### src/rtl/rpi_irq_scheduler.sv
// rpi_irq_scheduler: funnels up to NUM_SRC audio-side interrupt requests onto one
// Pi-facing interrupt line, one at a time, with round-robin grants.
// Each interrupt stays asserted until the Pi acks it. A hold-off gap follows every ack.
//
// Ports:
//   clk_in       50 MHz system clock
//   reset        synchronous, active-high reset
//   src_req      per-source request levels; a rising edge sets the pending flag
//   ack_in       asynchronous Pi acknowledge; synchronized with two flops
//   irq_out      interrupt line to the Pi, active high
//   irq_id       index of the source being serviced; valid while irq_out=1
//   pending      sticky pending flags, for debug
//   busy         high whenever the block is not idle
//   timeout_err  one-cycle pulse on ack timeout
//
// Optional feature: define IRQ_TIMEOUT_EN to enable the ack timeout.
// Without it, ASSERT waits forever and timeout_err is constant 0.
module rpi_irq_scheduler #(
  parameter int unsigned NUM_SRC        = 4,
  parameter int unsigned ID_W           = 2,
  parameter int unsigned HOLDOFF_CYCLES = 64,
  parameter int unsigned TIMEOUT_CYCLES = 131072
) (
  input  logic               clk_in,
  input  logic               reset,
  input  logic [NUM_SRC-1:0] src_req,
  input  logic               ack_in,
  output logic               irq_out,
  output logic [ID_W-1:0]    irq_id,
  output logic [NUM_SRC-1:0] pending,
  output logic               busy,
  output logic               timeout_err
);

  if (NUM_SRC < 2 || NUM_SRC > 8 || NUM_SRC > (1 << ID_W)) begin : g_bad_num_src
    $error("rpi_irq_scheduler: NUM_SRC must be 2..8 and fit in ID_W bits");
  end
  if (HOLDOFF_CYCLES < 1 || TIMEOUT_CYCLES < 1) begin : g_bad_cycles
    $error("rpi_irq_scheduler: HOLDOFF_CYCLES and TIMEOUT_CYCLES must be >= 1");
  end

  localparam int unsigned HoW = $clog2(HOLDOFF_CYCLES + 1);

  typedef enum logic [1:0] {StIdle, StAssert, StHoldoff} state_e;

  state_e             state_q, state_d;
  logic               ack_m_q, ack_s_q, ack_s_prev_q;
  logic               ack_rise;
  logic [NUM_SRC-1:0] src_q, rise, clr;
  logic [NUM_SRC-1:0] pending_q, pending_d;
  logic [ID_W-1:0]    last_q, last_d;
  logic [ID_W-1:0]    id_q, id_d;
  logic [HoW-1:0]     hold_q, hold_d;
  logic               irq_q, irq_d;
  logic               busy_q, busy_d;
  logic               to_err_q, to_err_d;
  logic               to_fire;
  logic               win_found;
  logic [ID_W-1:0]    win_idx;
  logic [ID_W:0]      sum;
  logic [ID_W-1:0]    cand;

`ifdef IRQ_TIMEOUT_EN
  localparam int unsigned ToW = $clog2(TIMEOUT_CYCLES + 1);
  logic [ToW-1:0] to_cnt_q, to_cnt_d;
`endif

  assign ack_rise  = ack_s_q & ~ack_s_prev_q;
  assign rise      = src_req & ~src_q;
  // A rise in the same cycle as the clear wins, so the source is serviced again.
  assign pending_d = (pending_q & ~clr) | rise;

  // Round-robin search starting one past the last grant, wrapping at NUM_SRC.
  always_comb begin
    win_found = 1'b0;
    win_idx   = '0;
    sum       = '0;
    cand      = '0;
    for (int unsigned k = 1; k <= NUM_SRC; k++) begin
      sum = {1'b0, last_q} + (ID_W + 1)'(k);
      if (sum >= (ID_W + 1)'(NUM_SRC)) sum = sum - (ID_W + 1)'(NUM_SRC);
      cand = ID_W'(sum);
      if (!win_found && pending_q[cand]) begin
        win_found = 1'b1;
        win_idx   = cand;
      end
    end
  end

  // State register.
  always_ff @(posedge clk_in) begin
    if (reset) begin
      state_q      <= StIdle;
      ack_m_q      <= 1'b0;
      ack_s_q      <= 1'b0;
      ack_s_prev_q <= 1'b0;
      // Track levels during reset so requests held across it do not count as rises.
      src_q        <= src_req;
      pending_q    <= '0;
      last_q       <= ID_W'(NUM_SRC - 1);
      id_q         <= '0;
      hold_q       <= '0;
      irq_q        <= 1'b0;
      busy_q       <= 1'b0;
      to_err_q     <= 1'b0;
`ifdef IRQ_TIMEOUT_EN
      to_cnt_q     <= '0;
`endif
    end else begin
      state_q      <= state_d;
      ack_m_q      <= ack_in;
      ack_s_q      <= ack_m_q;
      ack_s_prev_q <= ack_s_q;
      src_q        <= src_req;
      pending_q    <= pending_d;
      last_q       <= last_d;
      id_q         <= id_d;
      hold_q       <= hold_d;
      irq_q        <= irq_d;
      busy_q       <= busy_d;
      to_err_q     <= to_err_d;
`ifdef IRQ_TIMEOUT_EN
      to_cnt_q     <= to_cnt_d;
`endif
    end
  end

  // Next-state logic.
  always_comb begin
    state_d = state_q;
    last_d  = last_q;
    id_d    = id_q;
    hold_d  = hold_q;
    clr     = '0;
    to_fire = 1'b0;
`ifdef IRQ_TIMEOUT_EN
    to_cnt_d = to_cnt_q;
`endif
    unique case (state_q)
      StIdle: begin
        if (win_found) begin
          id_d    = win_idx;
          last_d  = win_idx;
          state_d = StAssert;
`ifdef IRQ_TIMEOUT_EN
          to_cnt_d = '0;
`endif
        end
      end
      StAssert: begin
        if (ack_rise) begin
          clr[id_q] = 1'b1;
          hold_d    = HoW'(HOLDOFF_CYCLES - 1);
          state_d   = StHoldoff;
        end
`ifdef IRQ_TIMEOUT_EN
        // Pending stays set on timeout; last has already moved past this source.
        else if (to_cnt_q == ToW'(TIMEOUT_CYCLES - 1)) begin
          to_fire = 1'b1;
          hold_d  = HoW'(HOLDOFF_CYCLES - 1);
          state_d = StHoldoff;
        end else begin
          to_cnt_d = to_cnt_q + 1'b1;
        end
`endif
      end
      StHoldoff: begin
        // A Pi still holding ack high keeps us here after the count expires.
        if (hold_q != '0) begin
          hold_d = hold_q - 1'b1;
        end else if (!ack_s_q) begin
          state_d = StIdle;
        end
      end
      default: state_d = StIdle;
    endcase
  end

  // Output logic: computed from the next state so every output is a flop.
  always_comb begin
    irq_d    = (state_d == StAssert);
    busy_d   = (state_d != StIdle);
    to_err_d = to_fire;
  end

  assign irq_out     = irq_q;
  assign irq_id      = id_q;
  assign pending     = pending_q;
  assign busy        = busy_q;
  assign timeout_err = to_err_q;

endmodule

### config.mk
export PLATFORM = asap7
export DESIGN_NAME = rpi_irq_scheduler
export DESIGN_NICKNAME = d
export VERILOG_FILES = /design/src/rtl/rpi_irq_scheduler.sv
export SDC_FILE = /design/constraint.sdc
export NUM_CORES = 1
export LEC_CHECK = 0
export ABC_AREA = 0
export ABC_CLOCK_PERIOD_IN_PS = 410
export BUFFER_PORTS_ARGS = -buffer_cell BUFx2_ASAP7_75t_R
export CELL_PAD_IN_SITES_DETAIL_PLACEMENT = 1
export CELL_PAD_IN_SITES_GLOBAL_PLACEMENT = 1
export CORE_MARGIN = 1.5
export CORE_UTILIZATION = 38
export CORNER = WC
export CTS_BUF_LIST = BUFx4_ASAP7_75t_R BUFx8_ASAP7_75t_R BUFx16f_ASAP7_75t_R
export DETAILED_ROUTE_END_ITERATION = 8
export PLACE_DENSITY = 0.76
export RECOVER_POWER = 50
export SLEW_MARGIN = 20
export SYNTH_ARGS = -nofsm -noshare
export SYNTH_HDL_FRONTEND = slang
export SYNTH_SLANG_ARGS = --single-unit
### constraint.sdc
# times in ps, capacitances in fF
create_clock -name clk_in -period 410 [get_ports clk_in]
set_input_delay 41 -clock clk_in [delete_from_list [all_inputs] [get_ports clk_in]]
set_output_delay 41 -clock clk_in [all_outputs]
set_load 0.5 [all_outputs]
### asap7_excerpts/config.mk
# Some lines of asap7/config.mk
# The design's config.mk overrides what is set with ?=.
export DONT_USE_CELLS          = *x1p*_ASAP7* *xp*_ASAP7*
export DONT_USE_CELLS          += SDF* ICG*
export IO_PLACER_H             ?= M4
export IO_PLACER_V             ?= M5
export PLACE_DENSITY ?= 0.60
export MIN_ROUTING_LAYER       ?= M2
export MIN_CLK_ROUTING_LAYER   ?= M4
export MAX_ROUTING_LAYER       ?= M7
### asap7_excerpts/tech.lef
# Some lines of asap7/lef/asap7_tech_1x_201209.lef
LAYER M2
  TYPE ROUTING ;
  DIRECTION HORIZONTAL ;
  WIDTH 0.018 ;
  PITCH 0.045 0.036 ;
END M2
LAYER M3
  TYPE ROUTING ;
  DIRECTION VERTICAL ;
  PITCH 0.036 ;
  WIDTH 0.018 ;
END M3
LAYER M4
  TYPE ROUTING ;
  DIRECTION HORIZONTAL ;
  PITCH 0.048 ;
  WIDTH 0.024 ;
END M4
LAYER M5
  TYPE ROUTING ;
  DIRECTION VERTICAL ;
  PITCH 0.048 ;
  WIDTH 0.024 ;
END M5
LAYER M6
  TYPE ROUTING ;
  DIRECTION HORIZONTAL ;
  PITCH 0.064 ;
  WIDTH 0.032 ;
END M6
LAYER M7
  TYPE ROUTING ;
  DIRECTION VERTICAL ;
  PITCH 0.064 ;
  WIDTH 0.032 ;
  TYPE ROUTING ;
  DIRECTION VERTICAL ;
END M7
# Some lines of asap7/lef/asap7sc7p5t_28_R_1x_220121a.lef
SITE asap7sc7p5t
  CLASS CORE ;
  SIZE 0.054 BY 0.270 ;
END asap7sc7p5t
### asap7_excerpts/setRC.tcl
# Some lines of asap7/setRC.tcl
# kohm/um and fF/um, for estimates until the routed wires are extracted.
set_layer_rc -layer M2 -resistance 4.62311E-02 -capacitance 1.84542E-01
set_layer_rc -layer M3 -resistance 3.63251E-02 -capacitance 1.53955E-01
set_layer_rc -layer M4 -resistance 2.03083E-02 -capacitance 1.89434E-01
set_layer_rc -layer M5 -resistance 1.93005E-02 -capacitance 1.71593E-01
set_layer_rc -layer M6 -resistance 1.18619E-02 -capacitance 1.76146E-01
set_layer_rc -layer M7 -resistance 1.25311E-02 -capacitance 1.47030E-01
set_wire_rc -signal -resistance 3.23151E-02 -capacitance 1.73323E-01
set_wire_rc -clock -resistance 5.13971E-02 -capacitance 1.44549E-01
### asap7_excerpts/cells.lib
/* An excerpt, not the whole library; the values are those that the flow read. Cells: for some kinds
   of gate, the type with the most instances after synthesis (run 1). It also covers part of the
   worst setup path after layout (run 1). Delay tables are given for some arcs of that path. Units
   and nominal conditions, the same in each file, are given once. Everything else is left out. */
/* asap7/lib/NLDM/asap7sc7p5t_INVBUF_RVT_SS_nldm_220122.lib.gz */
library (asap7sc7p5t_INVBUF_RVT_SS_nldm_211120) {
  delay_model : table_lookup;
  capacitive_load_unit (1,ff);
  leakage_power_unit : "1pW";
  time_unit : "1ps";
  voltage_unit : "1V";
  nom_temperature : 100;
  nom_voltage : 0.63;
  operating_conditions (PVT_0P63V_100C) {
    process : 1;
    temperature : 100;
    voltage : 0.63;
  }
  cell (INVx1_ASAP7_75t_R) {
    area : 0.04374;
    leakage_power () {
      value : 707.158;
    }
    pin (Y) {
      direction : output;
      function : "!A";
    }
    pin (A) {
      direction : input;
      capacitance : 0.578766;
    }
  }
}
/* asap7/lib/NLDM/asap7sc7p5t_OA_RVT_SS_nldm_211120.lib.gz */
library (asap7sc7p5t_OA_RVT_SS_nldm_211120) {
  cell (OA21x2_ASAP7_75t_R) {
    area : 0.10206;
    leakage_power () {
      value : 2495.68;
    }
    pin (Y) {
      direction : output;
      function : "(A1 * B) + (A2 * B)";
    }
    pin (A1) {
      direction : input;
      capacitance : 0.513005;
    }
    pin (A2) {
      direction : input;
      capacitance : 0.542924;
    }
    pin (B) {
      direction : input;
      capacitance : 0.531608;
    }
  }
}
/* asap7/lib/NLDM/asap7sc7p5t_SEQ_RVT_SS_nldm_220123.lib */
library (asap7sc7p5t_SEQ_RVT_SS_nldm_220123) {
  lu_table_template (delay_template_7x7) {
    variable_1 : input_net_transition;
    variable_2 : total_output_net_capacitance;
  }
  cell (DFFHQNx1_ASAP7_75t_R) {
    area : 0.2916;
    leakage_power () {
      value : 3148.24;
    }
    pin (QN) {
      direction : output;
      function : "IQN";
      timing () {
        related_pin : "CLK";
        timing_sense : non_unate;
        timing_type : rising_edge;
        cell_fall (delay_template_7x7) {
          index_1 ("5, 10, 20, 40, 80, 160, 320");
          index_2 ("0.72, 1.44, 2.88, 5.76, 11.52, 23.04, 46.08");
          values ( \
            "68.9433, 77.2515, 90.3294, 109.369, 140.568, 197.644, 309.42", \
            "70.7562, 79.0601, 92.1511, 111.196, 142.39, 199.458, 311.233", \
            "74.375, 82.6789, 95.7604, 114.813, 145.952, 203.077, 314.854", \
            "81.2066, 89.5065, 102.591, 121.647, 152.842, 209.916, 321.694", \
            "91.8459, 100.137, 113.216, 132.27, 163.476, 220.554, 332.333", \
            "106.723, 115.02, 128.135, 147.19, 178.431, 235.508, 347.295", \
            "127.73, 135.986, 149.019, 168.13, 199.333, 256.593, 368.331" \
          );
        }
      }
    }
    pin (CLK) {
      direction : input;
      capacitance : 0.446638;
    }
    pin (D) {
      direction : input;
      capacitance : 0.524726;
    }
    ff (IQN,IQNN) {
      clocked_on : "CLK";
      next_state : "!D";
    }
  }
}
/* asap7/lib/NLDM/asap7sc7p5t_SIMPLE_RVT_SS_nldm_211120.lib.gz */
library (asap7sc7p5t_SIMPLE_RVT_SS_nldm_211120) {
  lu_table_template (delay_template_7x7_x1) {
    variable_1 : input_net_transition;
    variable_2 : total_output_net_capacitance;
  }
  cell (AND4x1_ASAP7_75t_R) {
    area : 0.10206;
    pin (Y) {
      direction : output;
      function : "(A * B * C * D)";
      timing () {
        related_pin : "D";
        timing_sense : positive_unate;
        timing_type : combinational;
        cell_rise (delay_template_7x7_x1) {
          index_1 ("5, 10, 20, 40, 80, 160, 320");
          index_2 ("0.72, 1.44, 2.88, 5.76, 11.52, 23.04, 46.08");
          values ( \
            "43.3914, 49.9069, 60.9127, 80.4772, 117.769, 191.556, 338.79", \
            "44.5257, 51.027, 62.0362, 81.602, 118.901, 192.684, 339.922", \
            "46.4281, 52.9465, 63.9305, 83.499, 120.806, 194.587, 341.828", \
            "49.7909, 56.275, 67.2258, 86.797, 124.097, 197.876, 345.118", \
            "55.1889, 61.8948, 73.0476, 92.7274, 130.075, 203.869, 351.122", \
            "63.6365, 70.4757, 81.997, 101.987, 139.692, 213.554, 360.796", \
            "76.2122, 83.6439, 95.6035, 116.203, 154.206, 228.543, 376.109" \
          );
        }
      }
    }
    pin (A) {
      direction : input;
      capacitance : 0.553061;
    }
    pin (B) {
      direction : input;
      capacitance : 0.510941;
    }
    pin (C) {
      direction : input;
      capacitance : 0.507309;
    }
    pin (D) {
      direction : input;
      capacitance : 0.526481;
    }
  }
  cell (NAND2x1_ASAP7_75t_R) {
    area : 0.08748;
    leakage_power () {
      value : 1019.9;
    }
    pin (Y) {
      direction : output;
      function : "(!A) + (!B)";
    }
    pin (A) {
      direction : input;
      capacitance : 0.924899;
    }
    pin (B) {
      direction : input;
      capacitance : 0.924444;
    }
  }
  cell (OR3x1_ASAP7_75t_R) {
    area : 0.08748;
    pin (Y) {
      direction : output;
      function : "(A) + (B) + (C)";
      timing () {
        related_pin : "B";
        timing_sense : positive_unate;
        timing_type : combinational;
        cell_rise (delay_template_7x7_x1) {
          index_1 ("5, 10, 20, 40, 80, 160, 320");
          index_2 ("0.72, 1.44, 2.88, 5.76, 11.52, 23.04, 46.08");
          values ( \
            "19.8932, 24.8059, 34.2195, 52.7341, 89.5869, 163.172, 310.237", \
            "21.7211, 26.6396, 36.0618, 54.5855, 91.4299, 165.025, 312.091", \
            "25.2078, 30.1148, 39.5454, 58.0915, 94.9967, 168.603, 315.676", \
            "31.0905, 36.0823, 45.5107, 64.0723, 100.959, 174.564, 321.65", \
            "38.9931, 43.9924, 53.4886, 72.1507, 109.095, 182.696, 329.793", \
            "49.6791, 54.8509, 64.3752, 82.9802, 120.016, 193.734, 340.857", \
            "63.4754, 69.2172, 78.9848, 97.4366, 134.299, 208.083, 355.273" \
          );
        }
      }
    }
    pin (A) {
      direction : input;
      capacitance : 0.549179;
    }
    pin (B) {
      direction : input;
      capacitance : 0.510903;
    }
    pin (C) {
      direction : input;
      capacitance : 0.511424;
    }
  }
}
# Word-level counts from Yosys, hierarchy flattened
# Cells that the tools add are included.
# word_totals
register_bits	26
input_bits	7
elab_cells	87
# op_classes
n_addsub	9
order_cmp	10
n_eq_ne	5
muxes	32
bitwise	7
reduce_logical	13
# op_table
cell	n
2-bit two-way mux	12
2-bit by 3-bit less-than comparator with 1-bit output (second input constant)	5
7-bit two-way mux	2
7-bit case mux with 2 select lines	1
3-bit >= comparator (second input constant)	4
1-bit two-way mux	9
4-bit bitwise AND	2
1-bit binary-select mux with 2-bit select	4
4-bit two-way mux	2
4-bit NOT	2
2-bit by 1-bit subtractor with 2-bit output (second input constant)	4
7-bit nonzero test	1
7-bit by 1-bit subtractor with 7-bit output (second input constant)	1
2-bit by 2-bit adder with 3-bit output (second input constant)	2
2-bit case mux with 3 select lines	1
2-bit by 1-bit == test with 1-bit output (second input constant)	2
1-bit logical AND	4
2-bit inequality test (second input constant)	2
4-bit bitwise OR	1
2-bit nonzero test	2
2-bit by 1-bit adder with 3-bit output (second input constant)	1
2-bit by 3-bit adder with 3-bit output (second input constant)	1
1-bit logical NOT	3
3-bit AND reduction	1
7 further kinds	7

# Depth between registers and ports, before layout
# Gate-level depths: netlist (run 1).
# logic_depth
word_depth	18
depth_mapped	6

# Worst setup path before layout (run 1)
# No wires, ideal clock.
# synth_timing
path_kind	register -> register
start	register hold_q[0]
end	register hold_q[1]
setup_time_ps	26.8
arrival_time_ps	316.5
t_required_ps	383.2
setup_slack_ps	66.7
path_stages_with_launch	6
path_buffers	1
synth_period_minus_slack_ps	343.3
cell_sequence	DFFHQNx1 AND5x1 AND3x2 OR4x1 OA211x2 BUFx6f
# synth_between
elab_chain_len	3
word_cells_on_any_way	6
cone_classes	1 x add/sub; 1 x eq/ne; 2 x mux; 2 x reduce/logical
# synth_rtl
element	line_no	source
from (decl)	53	logic [HoW-1:0] hold_q, hold_d;
from (signal assigned)	118	hold_q <= hold_d;
7-bit by 1-bit subtractor with 7-bit output or 7-bit nonzero test (tied branches)	170, 169	
7-bit two-way mux or 2-bit inequality test (tied branches)	--	
7-bit case mux with 2 select lines or 3-bit AND reduction (tied branches)	--	
# Several ways; a longest one is shown, not always the timed one. The select of a mux whose other input is x is not followed.
# A chain may end at the register's enable or synchronous reset.

# Worst setup path after layout (run 1)
# layout_timing
start	register state_q[0]
end	register hold_q[5]
# layout_between
elab_chain_len	3
word_cells_on_any_way	7
cone_classes	4 x eq/ne; 1 x mux; 2 x reduce/logical
# layout_rtl
element	line_no	source
from (decl)	46	state_e state_q, state_d;
from (signal assigned)	93	state_q <= StIdle;
from (signal assigned)	110	state_q <= state_d;
2-bit == test or 2-bit by 1-bit == test with 1-bit output (tied branches)	139	unique case (state_q)
2-bit inequality test (no line) or 2-bit nonzero test (tied branches)	--	
3-bit AND reduction (no line)	--	
# Several ways; a longest one is shown, not always the timed one.

# Cells and area after synthesis (run 1), for the excerpt's cell types
# synth_cells_by_type
cell	n	total_area_um2
DFFHQNx1	25	7.290
INVx1	15	0.656
NAND2x1	9	0.787
OA21x2	8	0.816
OR3x1	7	0.612
AND4x1	4	0.408
types not in the excerpt (25)	59	6.488
total	127	17.059

# Cell delays on the worst setup path of the routed design (run 1)
# Extracted parasitics: loads include the wires, and delays are computed at the effective capacitance, not at the whole load.
# layout_launch
path_kind	register -> register
launch_clock_arrival_ps	76.3
# layout_arcs
cell	pins	edge_in_out	wire_delay_in_ps	in_slew_ps	load_cap_fF	cell_delay_ps
DFFHQNx1	CLK to QN	rise to fall	0.0	38.7	5.31	117.9
INVx1	A to Y	fall to rise	0.3	80.2	5.03	64.8
AND4x1	D to Y	rise to rise	1.3	90.0	4.16	82.7
OR3x1	B to Y	rise to rise	0.4	73.6	0.79	38.2
AND4x1	C to Y	rise to rise	0.1	18.6	0.64	44.9
# layout_path_end
arrival_time_ps	427.1
t_required_ps	470.4
setup_slack_ps	43.3

==> results of run 1 <==
layer usage:
| layer | global-route usage | part of all wire | vias up |
|---|---|---|---|
| M7 | 0 | 0 | - |
| M6 | 0 | 0 | 0 |
| M5 | 0.0208 | 0.038 | 0 |
| M4 | 0.0130 | 0.070 | 12 |
| M3 | 0.0850 | 0.48 | 56 |
| M2 | 0.0905 | 0.40 | 652 |
| M1 | - | - | 479 |
synthesized netlist by cell type:
cell type and number:
NAND2x1 9, OR2x2 1, NOR2x1 3, DFFHQNx1 25
OR3x1 7, INVx4 2, AND4x1 4, AND5x1 2
AND3x4 1, AND3x2 1, AOI211x1 2, AO21x1 4
OA22x2 1, AO32x1 1, AND4x2 1, AOI221x1 1
OA211x2 6, AOI21x1 4, OR5x1 2, OR4x1 4
BUFx2 4, OA21x2 8, TIELOx1 1, AO221x1 3
AND3x1 2, BUFx6f 3, INVx1 15, AND2x2 5
INVx2 2, BUFx4f 2, NAND3x1 1
report_power, final:
part           switching [mW]  internal, mW
sequential            0.00391        0.0610
clock                  0.0170        0.0109
combinational         0.00960        0.0112
repair_timing:
action | 4_1_cts | 5_1_grt
endpoints found under the hold margin | 7 | 0
gates resized for setup | 0 | 0
hold buffers | 10 | 0
worst min-delay path: cells and delay by family:
kind / cells / cell delay (ps)
AND/OR/NAND/NOR: 1 / 27
buffers and inverters: 2 / 49
kinds of logic after synthesis:
logic type	count (synthesis)	synth area share
compound gates	30	0.210
buf+inv	28	0.112
flops	25	0.427
other cells	1	0.00256
simple gates	43	0.248
per-stage QoR:
stage | power [mW] | setup WS [ps]
final | 0.114 | 43.3
after global routing | 0.117 | 30.1
after CTS | 0.115 | 71.4
after detailed placement | 0.0875 | 71.4
after global placement | 0.0871 | 72.5
after floorplan | 0.0843 | 66.7
area by class of cell:
type                       count  area [um2]  area share
tap                           48        1.40      0.0716
clock buffer                   3       0.306      0.0157
sequential                    25        7.29       0.373
timing repair buffer          24        1.75      0.0896
tie                            1      0.0437     0.00224
clock inverter                 1      0.0583     0.00299
multi-input combinational     73        7.81       0.400
inverter                      19       0.875      0.0448
final timing paths:
| path | to | slack, ps | cells after the start |
|---|---|---|---|
| min reg2reg | ack_s_q | 75 | 1 |
| max reg2reg | hold_q[5] | 43 | 4 |
| max | hold_q[5] | 43 | 4 |
| min | ack_m_q | 14 | 3 |
sequential cells by signal (all words and copies together), names as in the netlist:
name	count
src_q	4
irq_id	2
ack_m_q	1
ack_s_q	1
hold_q	7
state_q	2
ack_s_prev_q	1
last_q	2
busy	1
pending	4
==> results.cfg, run 1 <==
[final_layout]
nFillCells = 274
layout-drive-gt1-share = 0.363
area_growth_pct = 14.5
final_area_um2 = 19.5
antenna_cells_inserted = 0
final_common_cell = DFFHQNx1
finalNonFillerCells = 194
final_util = 0.454
nets = 154
final_cell_mix = 25 x DFFHQNx1, 24 x BUFx2, 18 x INVx1

[logic_synthesis]
synth_area_um2 = 17.1
ys_ff_latch = 25
yosysSeqAreaShare = 0.427
ys_types = 31
yosys-top-cells-area = DFFHQNx1 43%, OA21x2 4.8%, NAND2x1 4.6%
syn_nets = 134
synth_top_area_cell = DFFHQNx1
syn_inst = 127
ys.warnings.count = 1
synth_top_area_share = 0.427
avgSynthCellArea_um2 = 0.134

[worst_setup_path]
cp-start-kind = flip-flop
critPathSlowestCell = DFFHQNx1
cp-end-kind = flip-flop
cp_data_required_time_ps = 470
crit_type = flip-flop to flip-flop
cpLargestDelayFamily = simple AND/OR/NAND/NOR gates
worst-path-max-fanout = 7
cp_common_cell = AND4x1
timing.rr.start = state_q[0]
critPathBufInv = 1
cp_cell_sequence = INVx1 -> AND4x1 -> OR3x1 -> AND4x1
arrival_ps = 427
slowest_delay_ps = 118
startpoint = state_q[0]

[placed_design]
gp_congestion = 0.476
place_hpwl_um = 239
dp_cells = 180
io_buffers = 14
place_area_um2 = 18.5

[route]
viasPerCell = 6.18
first_pass_iters = 2
drtIter0Drc = 24
wl_um = 315
drc = 0
wl_m4_um = 22
final_antenna_net_count = 0
vias = 1199
wire_per_inst_um = 1.62
wl_m3_um = 152
m2_length_um = 127

[grt]
grt_overflow = 0
grt_first_pass_wirelength_um = 537
grt_max_degree = 15
grt.total_usage = 0.0431
grt_pass1_vias = 1195

[cts]
cts_tree = done
clk_latency_ps = 78
cts_max_level = 1
cts.clk_slew.worst_paths_ps = 39
postCtsSetupBuffers = 0
clk_path_buf_depth = 2
cts_inserted_buffers = 3
root_buffer = BUFx4
clock_sinks = 25

[worst_hold_path]
hold_class = input port to flip-flop
min_from = ack_in

[sta]
skew_ps = 4.64
tightest_slew_ps = 126
whs_ps = 14.0
grt_setup_unrepaired = false
period_share = 0.894
slew_headroom = 0.605
drv_slew = 0
finalSetupViolCount = 0
tns_ps = 0
fmax_mhz = 2730
finalHoldViolations = 0
min_period_ps = 367

[die]
die_x_um = 9.70
start_util = 0.396
rows = 24
die_area_um2 = 94.1
ioPinCount = 16
die_h_um = 9.70
core_area_um2 = 43.0

[status]
status = finished clean

[flow_run]
drv_cap = 0

[power]
powerDensity_mw_per_mm2 = 5830
p_leak_nw = 225
ir_drop_uv = 1340
(Power assumes the default switching activity.)
==> inputs of run 2 (changes only) <==
--- a/config.mk
+++ b/config.mk
@@ -5,7 +5,7 @@
 export SDC_FILE = /design/constraint.sdc
 export NUM_CORES = 1
 export LEC_CHECK = 0
-export ABC_AREA = 0
+export ABC_AREA = 1
 export ABC_CLOCK_PERIOD_IN_PS = 410
 export BUFFER_PORTS_ARGS = -buffer_cell BUFx2_ASAP7_75t_R
 export CELL_PAD_IN_SITES_DETAIL_PLACEMENT = 1
==> results.cfg, run 2 <==
[die]
die_h_um = 10.1
die_area_um2 = 102
rows = 25
die_x_um = 10.1
ioPinCount = 16
start_util = 0.402
core_area_um2 = 47.7

[cts]
root_buffer = BUFx4
cts_max_level = 1
cts_tree = done
cts_inserted_buffers = 3
cts.clk_slew.worst_paths_ps = 39
clk_latency_ps = 77
clock_sinks = 25
clk_path_buf_depth = 2
cts_resized = 0

[logic_synthesis]
ys_types = 23
ys.warnings.count = 1
ys_ff_latch = 25
synth_top_area_share = 0.379
yosysMostFrequentCell = DFFHQNx1
avgSynthCellArea_um2 = 0.128
synth_ff_type = DFFHQNx1
syn_inst = 150
async_reset_ff_frac = 0
yosysSeqAreaShare = 0.379
synth_top_area_cell = DFFHQNx1
synth_area_um2 = 19.2
yosys-top-cells-area = DFFHQNx1 38%, AOI21x1 12%, NOR2x1 8.6%
synth_commonest_cells = 25 x DFFHQNx1, 19 x AOI21x1, 19 x NOR2x1
syn_nets = 157

[route]
viasPerCell = 5.35
final_antenna_net_count = 0
wire_per_inst_um = 1.41
wl_um = 321
m2_length_um = 117
drc = 0
drtIter0Drc = 11
first_pass_iters = 2
wl_m4_um = 13
wl_m3_um = 174
vias = 1220

[sta]
tightest_slew_ps = 158
min_period_ps = 391
skew_ps = 3.93
tns_ps = 0
period_share = 0.953
grt_setup_unrepaired = false
drv_slew = 0
finalSetupViolCount = 0
slew_headroom = 0.508
finalHoldViolations = 0
fmax_mhz = 2560

[power]
p_int_uw = 131
powerDensity_mw_per_mm2 = 9800
ir_drop_uv = 2130
power_switching_share = 0.410
power_frac_comb = 0.513
p_sw_uw = 91.2
finalPower_uw = 223
sequentialPowerShare = 0.351
pwr-share-clk = 0.135
p_leak_nw = 252

[final_layout]
final_common_cell = BUFx2
layout-drive-gt1-share = 0.315
nets = 186
largest_register = hold_q
area_growth_pct = 18.1
largest_reg_flops = 7
nFillCells = 339
final_cell_mix = 27 x BUFx2, 25 x DFFHQNx1, 19 x NOR2x1, 19 x AOI21x1, 16 x NAND2x1
antenna_cells_inserted = 0
final_util = 0.475

[grt]
grt_first_pass_wirelength_um = 546
grt_max_degree = 20
grt_overflow = 0
grt_pass1_vias = 1323
grt.total_usage = 0.0415

[worst_setup_path]
ff2ff_setup_slack_ps = 19
crit_type = flip-flop to flip-flop
reg2reg_to = last_q[0]
cp_data_required_time_ps = 488
timing.rr.start = last_q[0]
cp-start-kind = flip-flop
arrival_ps = 469
worst-path-max-fanout = 7
r2r_cells = 8
cp-end-kind = flip-flop

[status]
status = finished clean

[worst_hold_path]
min_from = ack_in
holdPathStages = 3
hold_class = input port to flip-flop
worstHoldEndpoint = ack_m_q

[placed_design]
io_buffers = 14
place_hpwl_um = 269
gp_congestion = 0.525

[flow_run]
drv_cap = 0
run 2: metal layers:
layer  global-route usage  share of wire  up-vias
M5                 0.0179          0.047        0
M1                      -              -      534
M3                 0.0949           0.54       28
M4                 0.0101          0.040       14
M2                 0.0764           0.36      644
M7                      0              0        -
M6                      0              0        0
run 2: cells by family (layout without fill, tap and decap cells):
logic type	Yosys count	in the layout	synth area share
buffers and inverters	23	51	0.0759
flip-flops	25	25	0.379
other	1	1	0.00228
AO/OA/AOI/OAI	45	45	0.253
XOR/XNOR	2	2	0.0167
AND/OR/NAND/NOR	54	54	0.272
run 2: repair_timing:
action / CTS / global route
endpoints found under the setup margin: 0 / 3
setup buffers: 0 / 2
hold buffers: 9 / 0
hold endpoints to repair: 7 / 0
run 2: worst max-delay path by stage:
stage | startpoint | end | cells past startpoint
after detailed placement | last_q[0] | last_q[1] | 8
after floorplan | last_q[0] | last_q[1] | 8
after global placement | last_q[0] | last_q[1] | 8
after CTS | last_q[0] | last_q[1] | 8
after global routing | last_q[0] | irq_id[1] | 9
final | last_q[0] | last_q[0] | 8
run 2: layout make-up:
type | count | area, um2 | area share
tie | 1 | 0.0437 | 0.00193
sequential | 25 | 7.29 | 0.321
multi-input combinational | 101 | 10.4 | 0.459
tap | 50 | 1.46 | 0.0642
inverter | 18 | 0.875 | 0.0385
clock buffer | 4 | 0.408 | 0.0180
timing repair buffer | 29 | 2.20 | 0.0970
run 2: metrics by stage:
| step | worst slack (ps) | cell area [um2] | hold slack (ps) | cells |
|---|---|---|---|---|
| 3_3_place_gp | 15.1 | 21.5 | 52.7 | 213 |
| 5_1_grt | 3.59 | 22.7 | 15.9 | 228 |
| 6_report | 19.3 | 22.7 | 16.5 | 228 |
| 3_5_place_dp | 9.71 | 21.5 | 53.0 | 213 |
| 4_1_cts | 6.24 | 22.6 | 16.4 | 226 |
| 2_1_floorplan | 26.2 | 19.2 | 25.0 | 150 |
run 2: power groups by stage:
stage / registers, mW / logic, mW / clock network (mW)
after floorplan: 0.0784 / 0.100 / 0
after global placement: 0.0811 / 0.110 / 0
after detailed placement: 0.0814 / 0.111 / 0
after CTS: 0.0790 / 0.113 / 0.0303
after global routing: 0.0791 / 0.120 / 0.0320
final: 0.0782 / 0.114 / 0.0301
run 2: critical path, stage by stage, from the launching register on:
cell and delay, ps:
DFFHQNx1 106, BUFx6f 47, NAND2x1 26, OAI21x1 34, NAND2x2 37, OAI21x1 34
BUFx3 41, AO21x1 33, AO21x1 33
